==> src/rtl/dmem_pkg.sv <==
// Shared types and constants for the jacaranda-8 data-memory access controller.
package dmem_pkg;

    localparam int unsigned ADDR_W = 8;
    localparam int unsigned DATA_W = 8;

    // Host request FIFO entry layout: {we, addr, wdata}
    localparam int unsigned WE_BIT   = 16;
    localparam int unsigned ADDR_MSB = 15;
    localparam int unsigned ADDR_LSB = 8;
    localparam int unsigned DATA_MSB = 7;
    localparam int unsigned DATA_LSB = 0;
    localparam int unsigned ENTRY_W  = 17;

    localparam int unsigned DEFAULT_DEPTH        = 4;
    localparam int unsigned DEFAULT_STARVE_LIMIT = 8;
    localparam int unsigned WAIT_W               = 4;

    typedef struct packed {
        logic              we;
        logic [ADDR_W-1:0] addr;
        logic [DATA_W-1:0] wdata;
    } host_req_t;

    typedef enum logic [1:0] {
        GNT_IDLE,
        GNT_CPU,
        GNT_HOST
    } grant_e;

endpackage

==> src/rtl/dmem_access_ctrl_if.sv <==
// Host request/response channel between the Caravel bridge and the access controller.
interface dmem_access_ctrl_if;
    import dmem_pkg::*;

    logic              host_valid;
    logic              host_ready;
    logic              host_we;
    logic [ADDR_W-1:0] host_addr;
    logic [DATA_W-1:0] host_wdata;
    logic              host_rvalid;
    logic [DATA_W-1:0] host_rdata;

    modport master (
        output host_valid, host_we, host_addr, host_wdata,
        input  host_ready, host_rvalid, host_rdata
    );

    modport slave (
        input  host_valid, host_we, host_addr, host_wdata,
        output host_ready, host_rvalid, host_rdata
    );

endinterface

==> src/rtl/host_req_fifo.sv <==
// Synchronous request FIFO with a count-based full flag; head is valid whenever !empty.
module host_req_fifo #(
    parameter int unsigned DEPTH = 4,
    parameter int unsigned WIDTH = 17
) (
    input  logic             clock,
    input  logic             reset,
    input  logic             push,
    input  logic [WIDTH-1:0] push_data,
    input  logic             pop,
    output logic             full,
    output logic             empty,
    output logic [WIDTH-1:0] head_data
);

    localparam int unsigned PTR_W = $clog2(DEPTH);
    localparam int unsigned CNT_W = PTR_W + 1;

    logic [WIDTH-1:0] storage [DEPTH];
    logic [PTR_W-1:0] wr_ptr;
    logic [PTR_W-1:0] rd_ptr;
    logic [CNT_W-1:0] count;
    logic             do_push;
    logic             do_pop;

    assign full      = (count == CNT_W'(DEPTH));
    assign empty     = (count == '0);
    assign do_push   = push && !full;
    assign do_pop    = pop && !empty;
    assign head_data = storage[rd_ptr];

    // Pointers wrap naturally because DEPTH is a power of two
    always_ff @(posedge clock or posedge reset) begin
        if (reset) begin
            wr_ptr <= '0;
            rd_ptr <= '0;
            count  <= '0;
        end else begin
            if (do_push) wr_ptr <= wr_ptr + PTR_W'(1);
            if (do_pop)  rd_ptr <= rd_ptr + PTR_W'(1);
            case ({do_push, do_pop})
                2'b10:   count <= count + CNT_W'(1);
                2'b01:   count <= count - CNT_W'(1);
                default: count <= count;
            endcase
        end
    end

    always_ff @(posedge clock) begin
        if (do_push) storage[wr_ptr] <= push_data;
    end

endmodule

==> src/rtl/dmem_access_ctrl.sv <==
// Single-port data-memory arbiter: CPU has priority, buffered host requests are
// forced through after STARVE_LIMIT denied cycles.
module dmem_access_ctrl
    import dmem_pkg::*;
#(
    parameter int unsigned DEPTH        = DEFAULT_DEPTH,
    parameter int unsigned STARVE_LIMIT = DEFAULT_STARVE_LIMIT
) (
    input  logic              clock,
    input  logic              reset,
    input  logic [ADDR_W-1:0] cpu_addr,
    input  logic [DATA_W-1:0] cpu_w_data,
    input  logic              cpu_w_en,
    input  logic              cpu_r_en,
    output logic [DATA_W-1:0] cpu_r_data,
    output logic              cpu_stall,
    dmem_access_ctrl_if.slave host,
    output logic [ADDR_W-1:0] mem_addr,
    output logic [DATA_W-1:0] mem_w_data,
    output logic              mem_w_en,
    input  logic [DATA_W-1:0] mem_r_data
);

    host_req_t          push_entry;
    host_req_t          head;
    logic [ENTRY_W-1:0] head_bits;
    logic               fifo_full;
    logic               fifo_empty;
    logic               fifo_push;
    logic               fifo_pop;
    logic               cpu_req;
    logic               force_host;
    grant_e             grant;
    logic [WAIT_W-1:0]  wait_cnt;
    logic               rsp_valid;
    logic [DATA_W-1:0]  rsp_data;
    logic               host_read_gnt;

    assign push_entry = '{we: host.host_we, addr: host.host_addr, wdata: host.host_wdata};
    assign fifo_push  = host.host_valid && !fifo_full;
    assign fifo_pop   = (grant == GNT_HOST);
    assign head       = host_req_t'(head_bits);

    host_req_fifo #(
        .DEPTH (DEPTH),
        .WIDTH (ENTRY_W)
    ) u_fifo (
        .clock     (clock),
        .reset     (reset),
        .push      (fifo_push),
        .push_data (push_entry),
        .pop       (fifo_pop),
        .full      (fifo_full),
        .empty     (fifo_empty),
        .head_data (head_bits)
    );

    assign host.host_ready  = !fifo_full;
    assign host.host_rvalid = rsp_valid;
    assign host.host_rdata  = rsp_data;
    assign cpu_r_data       = mem_r_data;

    // Grant: a starved host head preempts the CPU for exactly one cycle
    always_comb begin
        grant      = GNT_IDLE;
        cpu_stall  = 1'b0;
        cpu_req    = cpu_r_en | cpu_w_en;
        force_host = !fifo_empty && (wait_cnt == WAIT_W'(STARVE_LIMIT));
        if (force_host) begin
            grant     = GNT_HOST;
            cpu_stall = 1'b1;
        end else if (cpu_req) begin
            grant = GNT_CPU;
        end else if (!fifo_empty) begin
            grant = GNT_HOST;
        end
    end

    // Memory port mux; writes are suppressed while reset is held
    always_comb begin
        mem_addr   = cpu_addr;
        mem_w_data = cpu_w_data;
        mem_w_en   = 1'b0;
        case (grant)
            GNT_CPU:  mem_w_en = cpu_w_en;
            GNT_HOST: begin
                mem_addr   = head.addr;
                mem_w_data = head.wdata;
                mem_w_en   = head.we;
            end
            default:  mem_w_en = 1'b0;
        endcase
        if (reset) mem_w_en = 1'b0;
    end

    always_ff @(posedge clock or posedge reset) begin
        if (reset) begin
            wait_cnt <= '0;
        end else if (fifo_empty || grant == GNT_HOST) begin
            wait_cnt <= '0;
        end else if (wait_cnt != WAIT_W'(STARVE_LIMIT)) begin
            wait_cnt <= wait_cnt + WAIT_W'(1);
        end
    end

    assign host_read_gnt = (grant == GNT_HOST) && !head.we;

    // Read data is captured at the grant edge and presented for one cycle
    always_ff @(posedge clock or posedge reset) begin
        if (reset) begin
            rsp_valid <= 1'b0;
            rsp_data  <= '0;
        end else begin
            rsp_valid <= host_read_gnt;
            if (host_read_gnt) rsp_data <= mem_r_data;
        end
    end

endmodule

==> src/flat_wrapper.sv <==
// flat-port wrapper written by rule: the top's interface ports become plain ports
module dmem_access_ctrl_flat import dmem_pkg::*;
#(
    parameter int unsigned DEPTH        = DEFAULT_DEPTH,
    parameter int unsigned STARVE_LIMIT = DEFAULT_STARVE_LIMIT
)
  (clock, reset, cpu_addr, cpu_w_data, cpu_w_en, cpu_r_en, cpu_r_data, cpu_stall, mem_addr, mem_w_data, mem_w_en, mem_r_data, host_host_valid, host_host_we, host_host_addr, host_host_wdata, host_host_ready, host_host_rvalid, host_host_rdata);
  dmem_access_ctrl_if host_i ();
  input  logic clock;
  input  logic reset;
  input  logic [ADDR_W-1:0] cpu_addr;
  input  logic [DATA_W-1:0] cpu_w_data;
  input  logic cpu_w_en;
  input  logic cpu_r_en;
  output logic [DATA_W-1:0] cpu_r_data;
  output logic cpu_stall;
  output logic [ADDR_W-1:0] mem_addr;
  output logic [DATA_W-1:0] mem_w_data;
  output logic mem_w_en;
  input  logic [DATA_W-1:0] mem_r_data;
  input wire logic [$bits(host_i.host_valid)-1:0] host_host_valid;
  input wire logic [$bits(host_i.host_we)-1:0] host_host_we;
  input wire logic [$bits(host_i.host_addr)-1:0] host_host_addr;
  input wire logic [$bits(host_i.host_wdata)-1:0] host_host_wdata;
  output wire logic [$bits(host_i.host_ready)-1:0] host_host_ready;
  output wire logic [$bits(host_i.host_rvalid)-1:0] host_host_rvalid;
  output wire logic [$bits(host_i.host_rdata)-1:0] host_host_rdata;
  assign host_i.host_valid = host_host_valid;
  assign host_i.host_we = host_host_we;
  assign host_i.host_addr = host_host_addr;
  assign host_i.host_wdata = host_host_wdata;
  assign host_host_ready = host_i.host_ready;
  assign host_host_rvalid = host_i.host_rvalid;
  assign host_host_rdata = host_i.host_rdata;
  dmem_access_ctrl #(.DEPTH(DEPTH), .STARVE_LIMIT(STARVE_LIMIT)) u_core (.clock(clock), .reset(reset), .cpu_addr(cpu_addr), .cpu_w_data(cpu_w_data), .cpu_w_en(cpu_w_en), .cpu_r_en(cpu_r_en), .cpu_r_data(cpu_r_data), .cpu_stall(cpu_stall), .host(host_i), .mem_addr(mem_addr), .mem_w_data(mem_w_data), .mem_w_en(mem_w_en), .mem_r_data(mem_r_data));
endmodule
==> config.mk <==
export PLATFORM = asap7
export DESIGN_NAME = dmem_access_ctrl_flat
export DESIGN_NICKNAME = d
export VERILOG_FILES = /design/src/rtl/dmem_pkg.sv /design/src/rtl/dmem_access_ctrl_if.sv /design/src/rtl/host_req_fifo.sv /design/src/rtl/dmem_access_ctrl.sv /design/src/flat_wrapper.sv
export SDC_FILE = /design/constraint.sdc
export NUM_CORES = 1
export LEC_CHECK = 0
export BUFFER_PORTS_ARGS = -buffer_cell BUFx2_ASAP7_75t_R
export CORE_MARGIN = 1
export CORE_UTILIZATION = 52
export CORNER = WC
export DETAILED_ROUTE_END_ITERATION = 16
export HOLD_SLACK_MARGIN = 3.0
export PLACE_DENSITY_LB_ADDON = 0.12
export SYNTH_ARGS = -nofsm -noshare
export SYNTH_HDL_FRONTEND = slang
export SYNTH_HIERARCHICAL = 1
export SYNTH_MINIMUM_KEEP_SIZE = 0
export SYNTH_SLANG_ARGS = --single-unit
==> constraint.sdc <==
# times in ps, capacitances in fF
create_clock -name clock -period 535 [get_ports clock]
set_input_delay 80.25 -clock clock [delete_from_list [all_inputs] [get_ports clock]]
set_output_delay 80.25 -clock clock [all_outputs]
set_load 1 [all_outputs]
* After elaboration in Yosys (flattened, before gate mapping)
Memory sizes are Yosys's and may differ from the RTL's.
Index checks and enable logic that the tools add are counted.
** Word-level totals
- Latch bits :: 0
- ROM bits :: 0
- Input bits :: 46
- Register bits after elaboration :: 20
- Bits in writable memories :: 68
- Memories :: 1
** Cells by class
- Bitwise operators :: 1
- Muxes and demuxes :: 13
- Div/mod/pow operators :: 0
- $lt $le $gt $ge :: 0
- Add/sub/neg operators :: 5
- Multiply operators :: 0
- Shifts and indexed selects :: 0
- Eq/ne operators :: 7
- Reductions and logical operators :: 12
** Memories
- u_core.u_fifo.storage :: depth 4, width 17, read ports 1, clocked after Yosys merged registers in 0, wr ports 1, line host_req_fifo.sv:19 : logic [WIDTH-1:0] storage [DEPTH];
** Operator list (number)
- 8-bit 2-to-1 mux :: 2
- 4-bit 2-to-1 mux :: 2
- 2-bit 2-to-1 mux :: 3
- 3-bit case mux with 2 select lines :: 1
- 1-bit logical AND :: 5
- 2-bit by 1-bit adder with 2-bit output, second input constant :: 2
- 4-bit by 1-bit adder with 4-bit output, second input constant :: 1
- 2-bit by 1-bit equality test with 1-bit output, second input constant :: 2
- 2-bit equality test, second input constant :: 2
- 4-bit equality test, second input constant :: 1
- 1-bit 2-to-1 mux :: 4
- 4-bit inequality test, second input constant :: 1
- 2-bit nonzero test :: 2
- 3-bit by 1-bit adder with 3-bit output, second input constant :: 1
- 3-bit equality test, second input constant :: 1
- 1-bit zero test :: 3
- 3-bit zero test :: 1
- 3-bit by 1-bit subtractor with 3-bit output, second input constant :: 1
- 1-bit case mux with 2 select lines :: 1
- 1-bit logical OR :: 1
- 1-bit OR :: 1

* Depth between registers and ports, before layout
Gate-level depths: netlist of the first run.
- Word-level depth :: 8
- Gate-level depth with buffers :: 13
- Mapped depth without buffers :: 9

* By module
The synthesis of the first run kept the hierarchy.
** By module, submodules not included
- host_req_fifo :: cells each 401, instances 1, area each 51.613 µm²
- dmem_access_ctrl :: cells each 115, instances 1, area each 14.536 µm²

* Worst setup path before layout of the first run
OpenSTA, ideal clock, no wires.
- Kind :: reg-to-reg
- From :: register u_core.u_fifo.count[1]
- To :: register u_core.u_fifo.count[2]
- Period minus slack after synthesis :: 604.2 ps
- Setup slack :: -69.2 ps
- Path buffers :: 4
- Stages on the path, launching flop included :: 14
- Library setup time :: 33.3 ps
- Arrival time :: 570.9 ps
- Cell sequence :: DFFASRHQNx1 -> BUFx6f -> AND3x1 -> BUFx2 -> OR5x2 -> INVx4 -> NOR2x2 -> BUFx4f -> INVx1 -> INVx1 -> NAND2x1 -> OR4x1 -> OA211x2 -> BUFx2
** Between the ends
- Longest elaborated chain between the ends :: 8
- Elaborated cells on any way between the ends :: 18
- Those cells by class :: add/sub: 2; eq/ne: 4; mux: 4; reduce/logical: 8
** RTL lines
- from (decl) :: line host_req_fifo.sv:22 : logic [CNT_W-1:0] count;
- from (signal assigned) :: line host_req_fifo.sv:42 : 2'b10: count <= count + CNT_W'(1);
- from (signal assigned) :: line host_req_fifo.sv:43 : 2'b01: count <= count - CNT_W'(1);
- from (signal assigned) :: line host_req_fifo.sv:44 : default: count <= count;
- 3-bit zero test * :: line host_req_fifo.sv:27 : assign empty = (count == '0);
- named net u_core.fifo_empty :: line dmem_access_ctrl.sv:28 : logic fifo_empty;
- 2-bit 2-to-1 mux / 1-bit zero test (equally long branches) :: line dmem_access_ctrl.sv:74, dmem_access_ctrl.sv:68
- 2-bit 2-to-1 mux / 1-bit logical AND (equally long branches) :: line dmem_access_ctrl.sv:72, dmem_access_ctrl.sv:68
- 2-bit 2-to-1 mux * :: line dmem_access_ctrl.sv:69 : if (force_host) begin
- 2-bit equality test * :: line dmem_access_ctrl.sv:41 : assign fifo_pop = (grant == GNT_HOST);
- named net u_core.fifo_pop :: line dmem_access_ctrl.sv:30 : logic fifo_pop;
- 1-bit logical AND * :: line host_req_fifo.sv:29 : assign do_pop = pop && !empty;
- 2-bit by 1-bit equality test with 1-bit output / 2-bit equality test (equally long branches) :: line host_req_fifo.sv:41 : case ({do_push, do_pop})
- 3-bit case mux with 2 select lines / 2-bit nonzero test (equally long branches)
Mark *: on every way through the listed nets, which the timed path passes. The rest lies on a longest branch.
A chain may end at the register's enable or synchronous reset.

* Worst setup path in the final report of the first run
- From :: register u_core.u_fifo.count[0]
- To :: output mem_addr[7]
** Between the ends
- Longest elaborated chain between the ends :: 6
- Elaborated cells on any way between the ends :: 8
- Those cells by class :: eq/ne: 1; mux: 4; reduce/logical: 3
** RTL lines
- 3-bit zero test * :: line host_req_fifo.sv:27
- named net u_core.fifo_empty :: line dmem_access_ctrl.sv:28
- 2-bit 2-to-1 mux / 1-bit zero test (equally long branches) :: line dmem_access_ctrl.sv:74, dmem_access_ctrl.sv:68
- 2-bit 2-to-1 mux / 1-bit logical AND (equally long branches) :: line dmem_access_ctrl.sv:72, dmem_access_ctrl.sv:68
- 2-bit 2-to-1 mux * :: line dmem_access_ctrl.sv:69
- 2-bit equality test * :: line dmem_access_ctrl.sv:84 : case (grant)
- 8-bit 2-to-1 mux * :: line dmem_access_ctrl.sv:84
- to (decl) :: line flat_wrapper.sv:17 : output logic [ADDR_W-1:0] mem_addr;
Marks and branches as above.

==> flow_summary.json, run 1 <==
{
  "n_fill_cell": 691,
  "grt_max_degree": 35,
  "crit_type": "reg -> out",
  "powerDensity_nw_per_um2": 11270,
  "synth_cell_types": 33,
  "synth_ff_type": "DFFHQNx1",
  "viasPerCell": 6.483,
  "maxCapViolCount": 0,
  "cts_buffer_depth": 2,
  "clock.fmax_mhz": 1810,
  "async_flop_share_pct": 22.73,
  "crit_path_end_kind": "output pin",
  "final_cell_mix": "BUFx2, NAND2x1, OA21x2, DFFHQNx1, INVx1",
  "cts.sinks": 88,
  "setup_viol": 17,
  "drc_errors": 0,
  "layout.cells.non_filler": 712,
  "ff2ff_setup_slack_ps": 27,
  "cts_tree": "built",
  "final_util_pct": 62.55,
  "tightest_slew_ps": 142.4,
  "dp.cells": 675,
  "mostFrequentLayoutCell": "BUFx2",
  "cp.required_ps": 455,
  "die_area_um2": 176.3,
  "critical_path.startpoint": "u_core/u_fifo/count[0]",
  "finalCritPeriodShare_pct": 103.3,
  "final_nets": 671,
  "outcome": "finished with violations",
  "gp_congestion": 0.5228,
  "drt-initial-drc-count": 80,
  "finalWorstSetupSlack_ps": -17.55,
  "multi_input_area_um2": 32.03,
  "post_drt_wl_per_cell_um": 1.787,
  "period_needed_ps": 552.6,
  "hold_viol": 0,
  "port_buffers": 81,
  "detailed_place_hpwl_um": 882.7,
  "crit_arrival_ps": 472,
  "route.vias.total": 4616,
  "ys_seq_area_share_pct": 41.44,
  "area_growth_pct": 17.57,
  "reg2reg_depth": 9,
  "rsz0062_at_grt": "true",
  "crit_path_end": "mem_addr[7]",
  "htree_levels": 3,
  "first_pass_iters": 3,
  "start_util_pct": 53.20,
  "regArea_um2": 27.41,
  "ant_nets": 0,
  "ioPinCount": 82,
  "coreArea_um2": 124.3,
  "num_antenna_cells": 0,
  "overflow": 0,
  "ir_drop_uv": 5513,
  "r2r-end": "u_core/u_fifo/storage[1][3]",
  "grt_pass1_wl_um": 2040,
  "failed_checks": "negative setup slack",
  "rr_startpoint": "u_core/u_fifo/count[2]",
  "synth_area_per_cell_um2": 0.1282,
  "rows": 41,
  "synth-seq-cells": 88,
  "yosys_warnings": 34,
  "wl_um": 1272,
  "postSynthCellCount": 516,
  "startpoint_type": "register",
  "p_leak_nw": 876.4,
  "die_w_um": 13.28,
  "min_path_type": "in -> reg",
  "grt_pass1_vias": 4413,
  "grt_use_total_pct": 8.801,
  "drive_above_1_share_pct": 45.40,
  "crit_fanout": 7,
  "worst_clock_skew_ps": 6.199,
  "holdPathStages": 2,
  "fp.dieH_um": 13.28,
  "cts-root-buf": "BUFx4",
  "cts_buffers": 9,
  "clk_pin_slew_ps": 39,
  "relSlewSlack_pct": 55.50,
  "synth_area_um2": 66.15,
  "holdCritStartpoint": "mem_r_data[2]",
  "slew_viol_final": 0,
  "worstSkewPairLatency_ps": 92
}
critical path, cell delays in order (launching register included):
cell,delay (ps)
DFFASRHQNx1,99
AND3x1,38
OR5x2,93
INVx5,28
BUFx6f,34
OA21x2,31
AO21x1,25
BUFx3,28
per-stage QoR:
| stage | setup TNS, ps | hold WS (ps) | power, mW | setup slack [ps] | instance area (um^2) |
|---|---|---|---|---|---|
| floorplan | -26.68 | 74.76 | 0.7041 | -12.78 | 67.08 |
| CTS | -285.2 | 3.976 | 0.8637 | -19.44 | 76.65 |
| global route | -465.0 | 11.82 | 0.9096 | -30.23 | 77.77 |
| finish | -239.2 | 19.64 | 0.8763 | -17.55 | 77.77 |
| global placement | 0 | 96.58 | 0.7522 | 23.18 | 73.12 |
| detailed placement | 0 | 96.68 | 0.7565 | 12.02 | 73.12 |
flip-flops by register name, summed over array words and instances, names as in the netlist:
register                 count
u_core/u_fifo/rd_ptr         2
u_core/u_fifo/count          3
u_core/u_fifo/wr_ptr         2
u_core/wait_cnt              4
u_core/host.host_rdata       8
u_core/u_fifo/storage       68
u_core/host.host_rvalid      1
Yosys cell counts (5+ instances only):
| library cell | number | share of area (%) |
|---|---|---|
| AND2x2 | 6 | 0.79 |
| AND3x1 | 22 | 2.9 |
| AO21x1 | 51 | 6.7 |
| AO21x2 | 17 | 2.6 |
| BUFx2 | 26 | 2.9 |
| BUFx3 | 6 | 0.79 |
| BUFx6f | 6 | 1.3 |
| DFFASRHQNx1 | 20 | 11 |
| DFFHQNx1 | 68 | 30 |
| INVx1 | 57 | 3.8 |
| NAND2x1 | 78 | 10 |
| NOR2x1 | 18 | 2.4 |
| OA211x2 | 21 | 3.7 |
| OA21x2 | 73 | 11 |
| OA22x2 | 8 | 1.8 |
| XNOR2x2 | 5 | 1.2 |
layout make-up:
type	instances	area share [%]
clock inverter	2	0.1875
multi-input combinational	323	41.19
inverter	61	3.712
clock buffer	14	2.118
timing repair buffer	122	13.35
sequential	88	35.25
tap	82	3.075
tie	20	1.125
power by group:
part           switching [mW]  internal (mW)
Sequential             0.0477          0.282
Combinational           0.196          0.255
Clock                  0.0495         0.0453
how the worst min path moves through the flow:
| stage | endpoint | slack (ps) |
|---|---|---|
| 6_report | u_core/host.host_rdata[2] | 20 |
| 3_3_place_gp | u_core/u_fifo/storage[1][16] | 97 |
| 3_5_place_dp | u_core/u_fifo/storage[1][16] | 97 |
| 4_1_cts | u_core/u_fifo/count[2] | 4 |
| 2_1_floorplan | u_core/u_fifo/count[0] | 75 |
| 5_1_grt | u_core/host.host_rdata[0] | 12 |
layer usage:
| metal | GRT usage [%] | vias to the layer above | routed length, um |
|---|---|---|---|
| M6 | 0 | 0 | 0 |
| M3 | 16.99 | 233 | 585 |
| M1 | - | 1888 | - |
| M2 | 20.90 | 2454 | 541 |
| M4 | 2.461 | 41 | 107 |
| M5 | 2.853 | 0 | 37 |
| M7 | 0 | - | 0 |
kinds of logic (layout without fill, tap and decap cells):
group / after synthesis / after routing / synth area share [%]
buffers and inverters: 105 / 199 / 10.65
AND/OR/NAND/NOR: 139 / 141 / 18.93
XOR/XNOR: 7 / 7 / 1.697
flip-flops: 88 / 88 / 41.44
other: 2 / 20 / 0.1322
AO/OA/AOI/OAI: 175 / 175 / 27.15
timing repair:
action | 4_1_cts | 5_1_grt
hold endpoints to repair | 0 | 4
hold buffers | 0 | 1
resized for setup | 29 | 7
setup buffers | 10 | 7
pin swaps | 2 | 3
endpoints found under the setup margin | 17 | 35
gates cloned | 1 | 2
(Power assumes the default switching activity.)
==> run 2, diff against run 1 <==
- CELL_PAD_IN_SITES_DETAIL_PLACEMENT: not set -> 1
- CELL_PAD_IN_SITES_GLOBAL_PLACEMENT: not set -> 2
- CORE_UTILIZATION: 52 -> 33
==> flow_summary.json, run 2 (synthesized netlist as in run 1, its figures left out) <==
{
  "period_needed_ps": 554.7,
  "crit_arrival_ps": 474,
  "start_util_pct": 33.43,
  "hold_end": "u_core/host.host_rdata[0]",
  "die_w_um": 16.16,
  "finalHoldWorstSlack_ps": 18.28,
  "relSlewSlack_pct": 57.28,
  "min_path_type": "in -> reg",
  "p_leak_nw": 867.0,
  "grt_pass1_vias": 4533,
  "layout.cells.non_filler": 734,
  "n_fill_cell": 1240,
  "die_area_um2": 261.1,
  "holdCritStartpoint": "mem_r_data[0]",
  "wl_m2_um": 660,
  "coreArea_um2": 197.9,
  "rows": 52,
  "cts-root-buf": "BUFx4",
  "worstSkewPairLatency_ps": 93,
  "failed_checks": "negative setup slack",
  "largest_reg_flops": 68,
  "detailed_place_hpwl_um": 1025,
  "crit_type": "reg -> out",
  "clock.fmax_mhz": 1803,
  "ff2ff_setup_slack_ps": 16,
  "cts_tree": "built",
  "dp.cells": 700,
  "port_buffers": 81,
  "tightest_slew_ps": 136.7,
  "mostFrequentLayoutCell": "BUFx2",
  "grt_pass1_wl_um": 2283,
  "startpoint_type": "register",
  "route.m4.wl_um": 79,
  "final_nets": 671,
  "hold_viol": 0,
  "area_growth_pct": 18.03,
  "wl_um": 1440,
  "powerDensity_nw_per_um2": 11080,
  "cts.sinks": 88,
  "slew_viol_final": 0,
  "finalWorstSetupSlack_ps": -19.74,
  "setup_tns_ps": -282.2,
  "grt_use_total_pct": 6.812,
  "post_drt_wl_per_cell_um": 1.962,
  "htree_levels": 3,
  "drc_errors": 0,
  "gp_congestion": 0.5211,
  "holdPathStages": 2,
  "cp.required_ps": 455,
  "num_antenna_cells": 0,
  "crit_path_end_kind": "output pin",
  "rsz0062_at_grt": "true",
  "overflow": 0,
  "clk_pin_slew_ps": 38,
  "fp.dieH_um": 16.16,
  "outcome": "finished with violations",
  "final_cell_mix": "BUFx2, NAND2x1, OA21x2, DFFHQNx1, INVx1",
  "drt-initial-drc-count": 97,
  "first_pass_iters": 4,
  "rr_startpoint": "u_core/u_fifo/count[1]",
  "crit_fanout": 18,
  "grt_max_degree": 35,
  "maxCapViolCount": 0,
  "finalPower_mw": 0.8650,
  "drive_above_1_share_pct": 45.08,
  "setup_viol": 17,
  "route.vias.total": 4564,
  "ant_nets": 0,
  "ioPinCount": 82,
  "wl_m3_um": 655,
  "regMostFlops": "u_core/u_fifo/storage",
  "cts_buffers": 9,
  "final_util_pct": 39.46,
  "r2r-end": "u_core/u_fifo/count[1]",
  "cts_buffer_depth": 2,
  "worst_clock_skew_ps": 5.951,
  "ir_drop_uv": 2121,
  "reg2reg_depth": 11,
  "viasPerCell": 6.218,
  "finalCritPeriodShare_pct": 103.7
}
[run 2: cell count changes in the layout (fill, tap and decap cells not counted), moves of 2 or more]
| cell | change |
|---|---|
| BUFx6f | +6 |
| BUFx12f | -2 |
| INVx3 | -2 |
| INVx1 | +2 |
[run 2: critical path, cell delays in order (launching register included)]
cell	delay (ps)
DFFASRHQNx1	91
BUFx6f	37
BUFx6f	42
NAND2x1	16
OA211x2	53
AO21x1	41
OA21x2	30
AO21x2	38
BUFx3	28
[run 2: how the worst max path moves through the flow]
stage                                       start                      to  cells after the start
after global placement     u_core/u_fifo/count[0]  u_core/u_fifo/count[1]                      9
after global routing       u_core/u_fifo/count[1]             mem_addr[4]                      7
after CTS                  u_core/u_fifo/count[0]             mem_addr[7]                      7
final                     u_core/u_fifo/rd_ptr[0]             mem_addr[0]                      8
after floorplan            u_core/u_fifo/count[0]  u_core/u_fifo/count[1]                     12
after detailed placement   u_core/u_fifo/count[0]  u_core/u_fifo/count[1]                      9
[run 2: area by class of cell]
cell class,count,area (um^2),share of cell area (%)
Multi-Input combinational cell,321,31.80,40.73
Tap cell,104,3.033,3.884
Clock buffer,15,1.443,1.849
Timing Repair Buffer,124,10.61,13.59
Tie cell,20,0.8748,1.120
Sequential cell,88,27.41,35.11
Inverter,61,2.858,3.660
Clock inverter,1,0.04374,0.05602
[run 2: timing repair]
item / 4_1_cts / 5_1_grt
gates resized for setup: 25 / 3
hold buffers: 1 / 0
hold endpoints to repair: 3 / 0
pin swaps: 6 / 7
setup endpoints to repair: 17 / 63
setup buffers: 9 / 8
[run 2: where the power goes]
part	internal [mW]	switching (mW)	total, mW
Combinational	0.255	0.197	0.452
Clock	0.0349	0.0490	0.0840
Sequential	0.282	0.0469	0.329
[run 2: metrics by stage]
step	setup slack, ps	instance area (um^2)
6_report	-19.74	78.08
2_1_floorplan	-12.78	67.08
5_1_grt	-41.56	78.08
3_5_place_dp	8.287	74.11
4_1_cts	-28.32	77.23
3_3_place_gp	20.20	74.11
[run 2: metal layers]
layer	vias up	GRT usage, %	share of wire (%)
M5	0	2.203	3.1
M4	41	1.748	5.5
M3	139	12.94	45
M7	-	0	0
M6	0	0	0
M1	1886	-	-
M2	2498	16.38	46
==> run 3, diff against run 2 <==
- BUFFER_PORTS_ARGS: -buffer_cell BUFx2_ASAP7_75t_R -> -buffer_cell BUFx4_ASAP7_75t_R
- CORE_MARGIN: 1 -> 1.5
==> flow_summary.json, run 3 (synthesized netlist as in run 1, its figures left out) <==
{
  "outcome": "finished with violations",
  "failed_checks": "negative setup slack",
  "slowest_delay_ps": 100,
  "powerDensity_nw_per_um2": 11240,
  "crit_path_end_kind": "output pin",
  "layout.cells.non_filler": 734,
  "final_util_pct": 42.14,
  "final_nets": 673,
  "grt_max_degree": 25,
  "detailed_place_hpwl_um": 1088,
  "cts_tree": "built",
  "start_util_pct": 34.08,
  "post_drt_wl_per_cell_um": 2.159,
  "ant_nets": 0,
  "worst_clock_skew_ps": 6.135,
  "startpoint_type": "register",
  "mostFrequentLayoutCell": "NAND2x1",
  "hold_viol": 0,
  "worstSkewPairLatency_ps": 95,
  "gp_congestion": 0.5258,
  "ioPinCount": 82,
  "rsz0062_at_grt": "true",
  "finalPower_mw": 0.9191,
  "n_fill_cell": 1209,
  "crit_family": "simple AND/OR/NAND/NOR gates",
  "p_leak_nw": 965.2,
  "coreArea_um2": 194.1,
  "setup_viol": 17,
  "overflow": 0,
  "final_cell_mix": "NAND2x1, BUFx4, OA21x2, DFFHQNx1, INVx1",
  "first_pass_iters": 3,
  "clock.fmax_mhz": 1793,
  "slew_viol_final": 0,
  "crit_arrival_ps": 477,
  "viasPerCell": 6.386,
  "crit_chain": "AND3x1, OR5x2, INVx4, NOR2x2, BUFx6f, AO21x1, BUFx4f",
  "die_area_um2": 294.4,
  "regMostFlops": "u_core/u_fifo/storage",
  "tightest_slew_ps": 156.5,
  "wl_m2_um": 741,
  "dpl-instance-area_um2": 75.98,
  "fp.dieH_um": 17.16,
  "die_w_um": 17.16,
  "num_antenna_cells": 0,
  "finalHoldWorstSlack_ps": 11.81,
  "rows": 51,
  "crit_type": "reg -> out",
  "cts-root-buf": "BUFx4",
  "cts.sinks": 88,
  "drt-initial-drc-count": 66,
  "path_buf_inv": 3,
  "cts_buffers": 9,
  "relSlewSlack_pct": 51.08,
  "cp_slowest_cell": "DFFASRHQNx1",
  "maxCapViolCount": 0,
  "setup_tns_ps": -310.7,
  "cts_buffer_depth": 2,
  "dp.cells": 694,
  "drive_above_1_share_pct": 45.41,
  "crit_fanout": 8,
  "route.vias.total": 4687,
  "finalInstanceArea_um2": 81.78,
  "min_path_type": "in -> async",
  "largest_reg_flops": 68,
  "cp.required_ps": 455,
  "place_ws_ps": 11.30,
  "drc_errors": 0,
  "period_needed_ps": 557.7,
  "finalWorstSetupSlack_ps": -22.69,
  "wl_m3_um": 716,
  "hold_buffers": 0,
  "area_growth_pct": 23.63,
  "htree_levels": 3,
  "grt_pass1_vias": 4597,
  "wl_um": 1585,
  "route.m4.wl_um": 85,
  "finalCritPeriodShare_pct": 104.2,
  "clk_pin_slew_ps": 41,
  "port_buffers": 81,
  "grt_pass1_wl_um": 2453,
  "grt_use_total_pct": 6.474,
  "ir_drop_uv": 2553
}
[run 3: area by class of cell]
cell class                 count  area [um^2]  area share, %
clock buffer                  14        2.085          2.549
timing repair buffer         126        13.63          16.67
multi-input combinational    321        31.80          38.88
tap                          102        2.974          3.637
tie                           20       0.8748          1.070
clock inverter                 2       0.1458         0.1783
inverter                      61        2.858          3.494
sequential                    88        27.41          33.52
[run 3: power by group]
group / internal, mW / leakage [nW] / switching (mW)
combinational: 0.271 / 661 / 0.202
sequential: 0.281 / 263 / 0.0498
clock: 0.0606 / 41.5 / 0.0527
total: 0.613 / 965 / 0.305
[run 3: final timing paths]
path | startpoint | end | slack (ps) | cells past startpoint
setup reg to reg | u_core/u_fifo/count[1] | u_core/u_fifo/count[1] | 16 | 11
hold reg to reg | u_core/u_fifo/storage[1][13] | u_core/u_fifo/storage[1][13] | 98 | 2
max in group asynchronous | reset | u_core/host.host_rdata[0] | 459 | 3
setup / recovery | u_core/u_fifo/count[1] | mem_addr[7] | -23 | 7
min in group clock | host_host_wdata[0] | u_core/u_fifo/storage[3][0] | 28 | 2
hold / removal | reset | u_core/u_fifo/count[0] | 12 | 2
[run 3: timing repair]
item	in CTS	in global routing
pin swaps	11	9
gates cloned	2	2
endpoints found under the setup margin	17	65
resized for setup	34	16
setup buffers	9	14
[run 3: per-layer routing]
layer,track usage [%],share of wire [%],vias to the layer above
M4,1.660,5.4,43
M6,0,0,0
M7,0,0,-
M2,15.95,47,2590
M1,-,-,1890
M5,1.859,2.6,0
M3,12.10,45,164
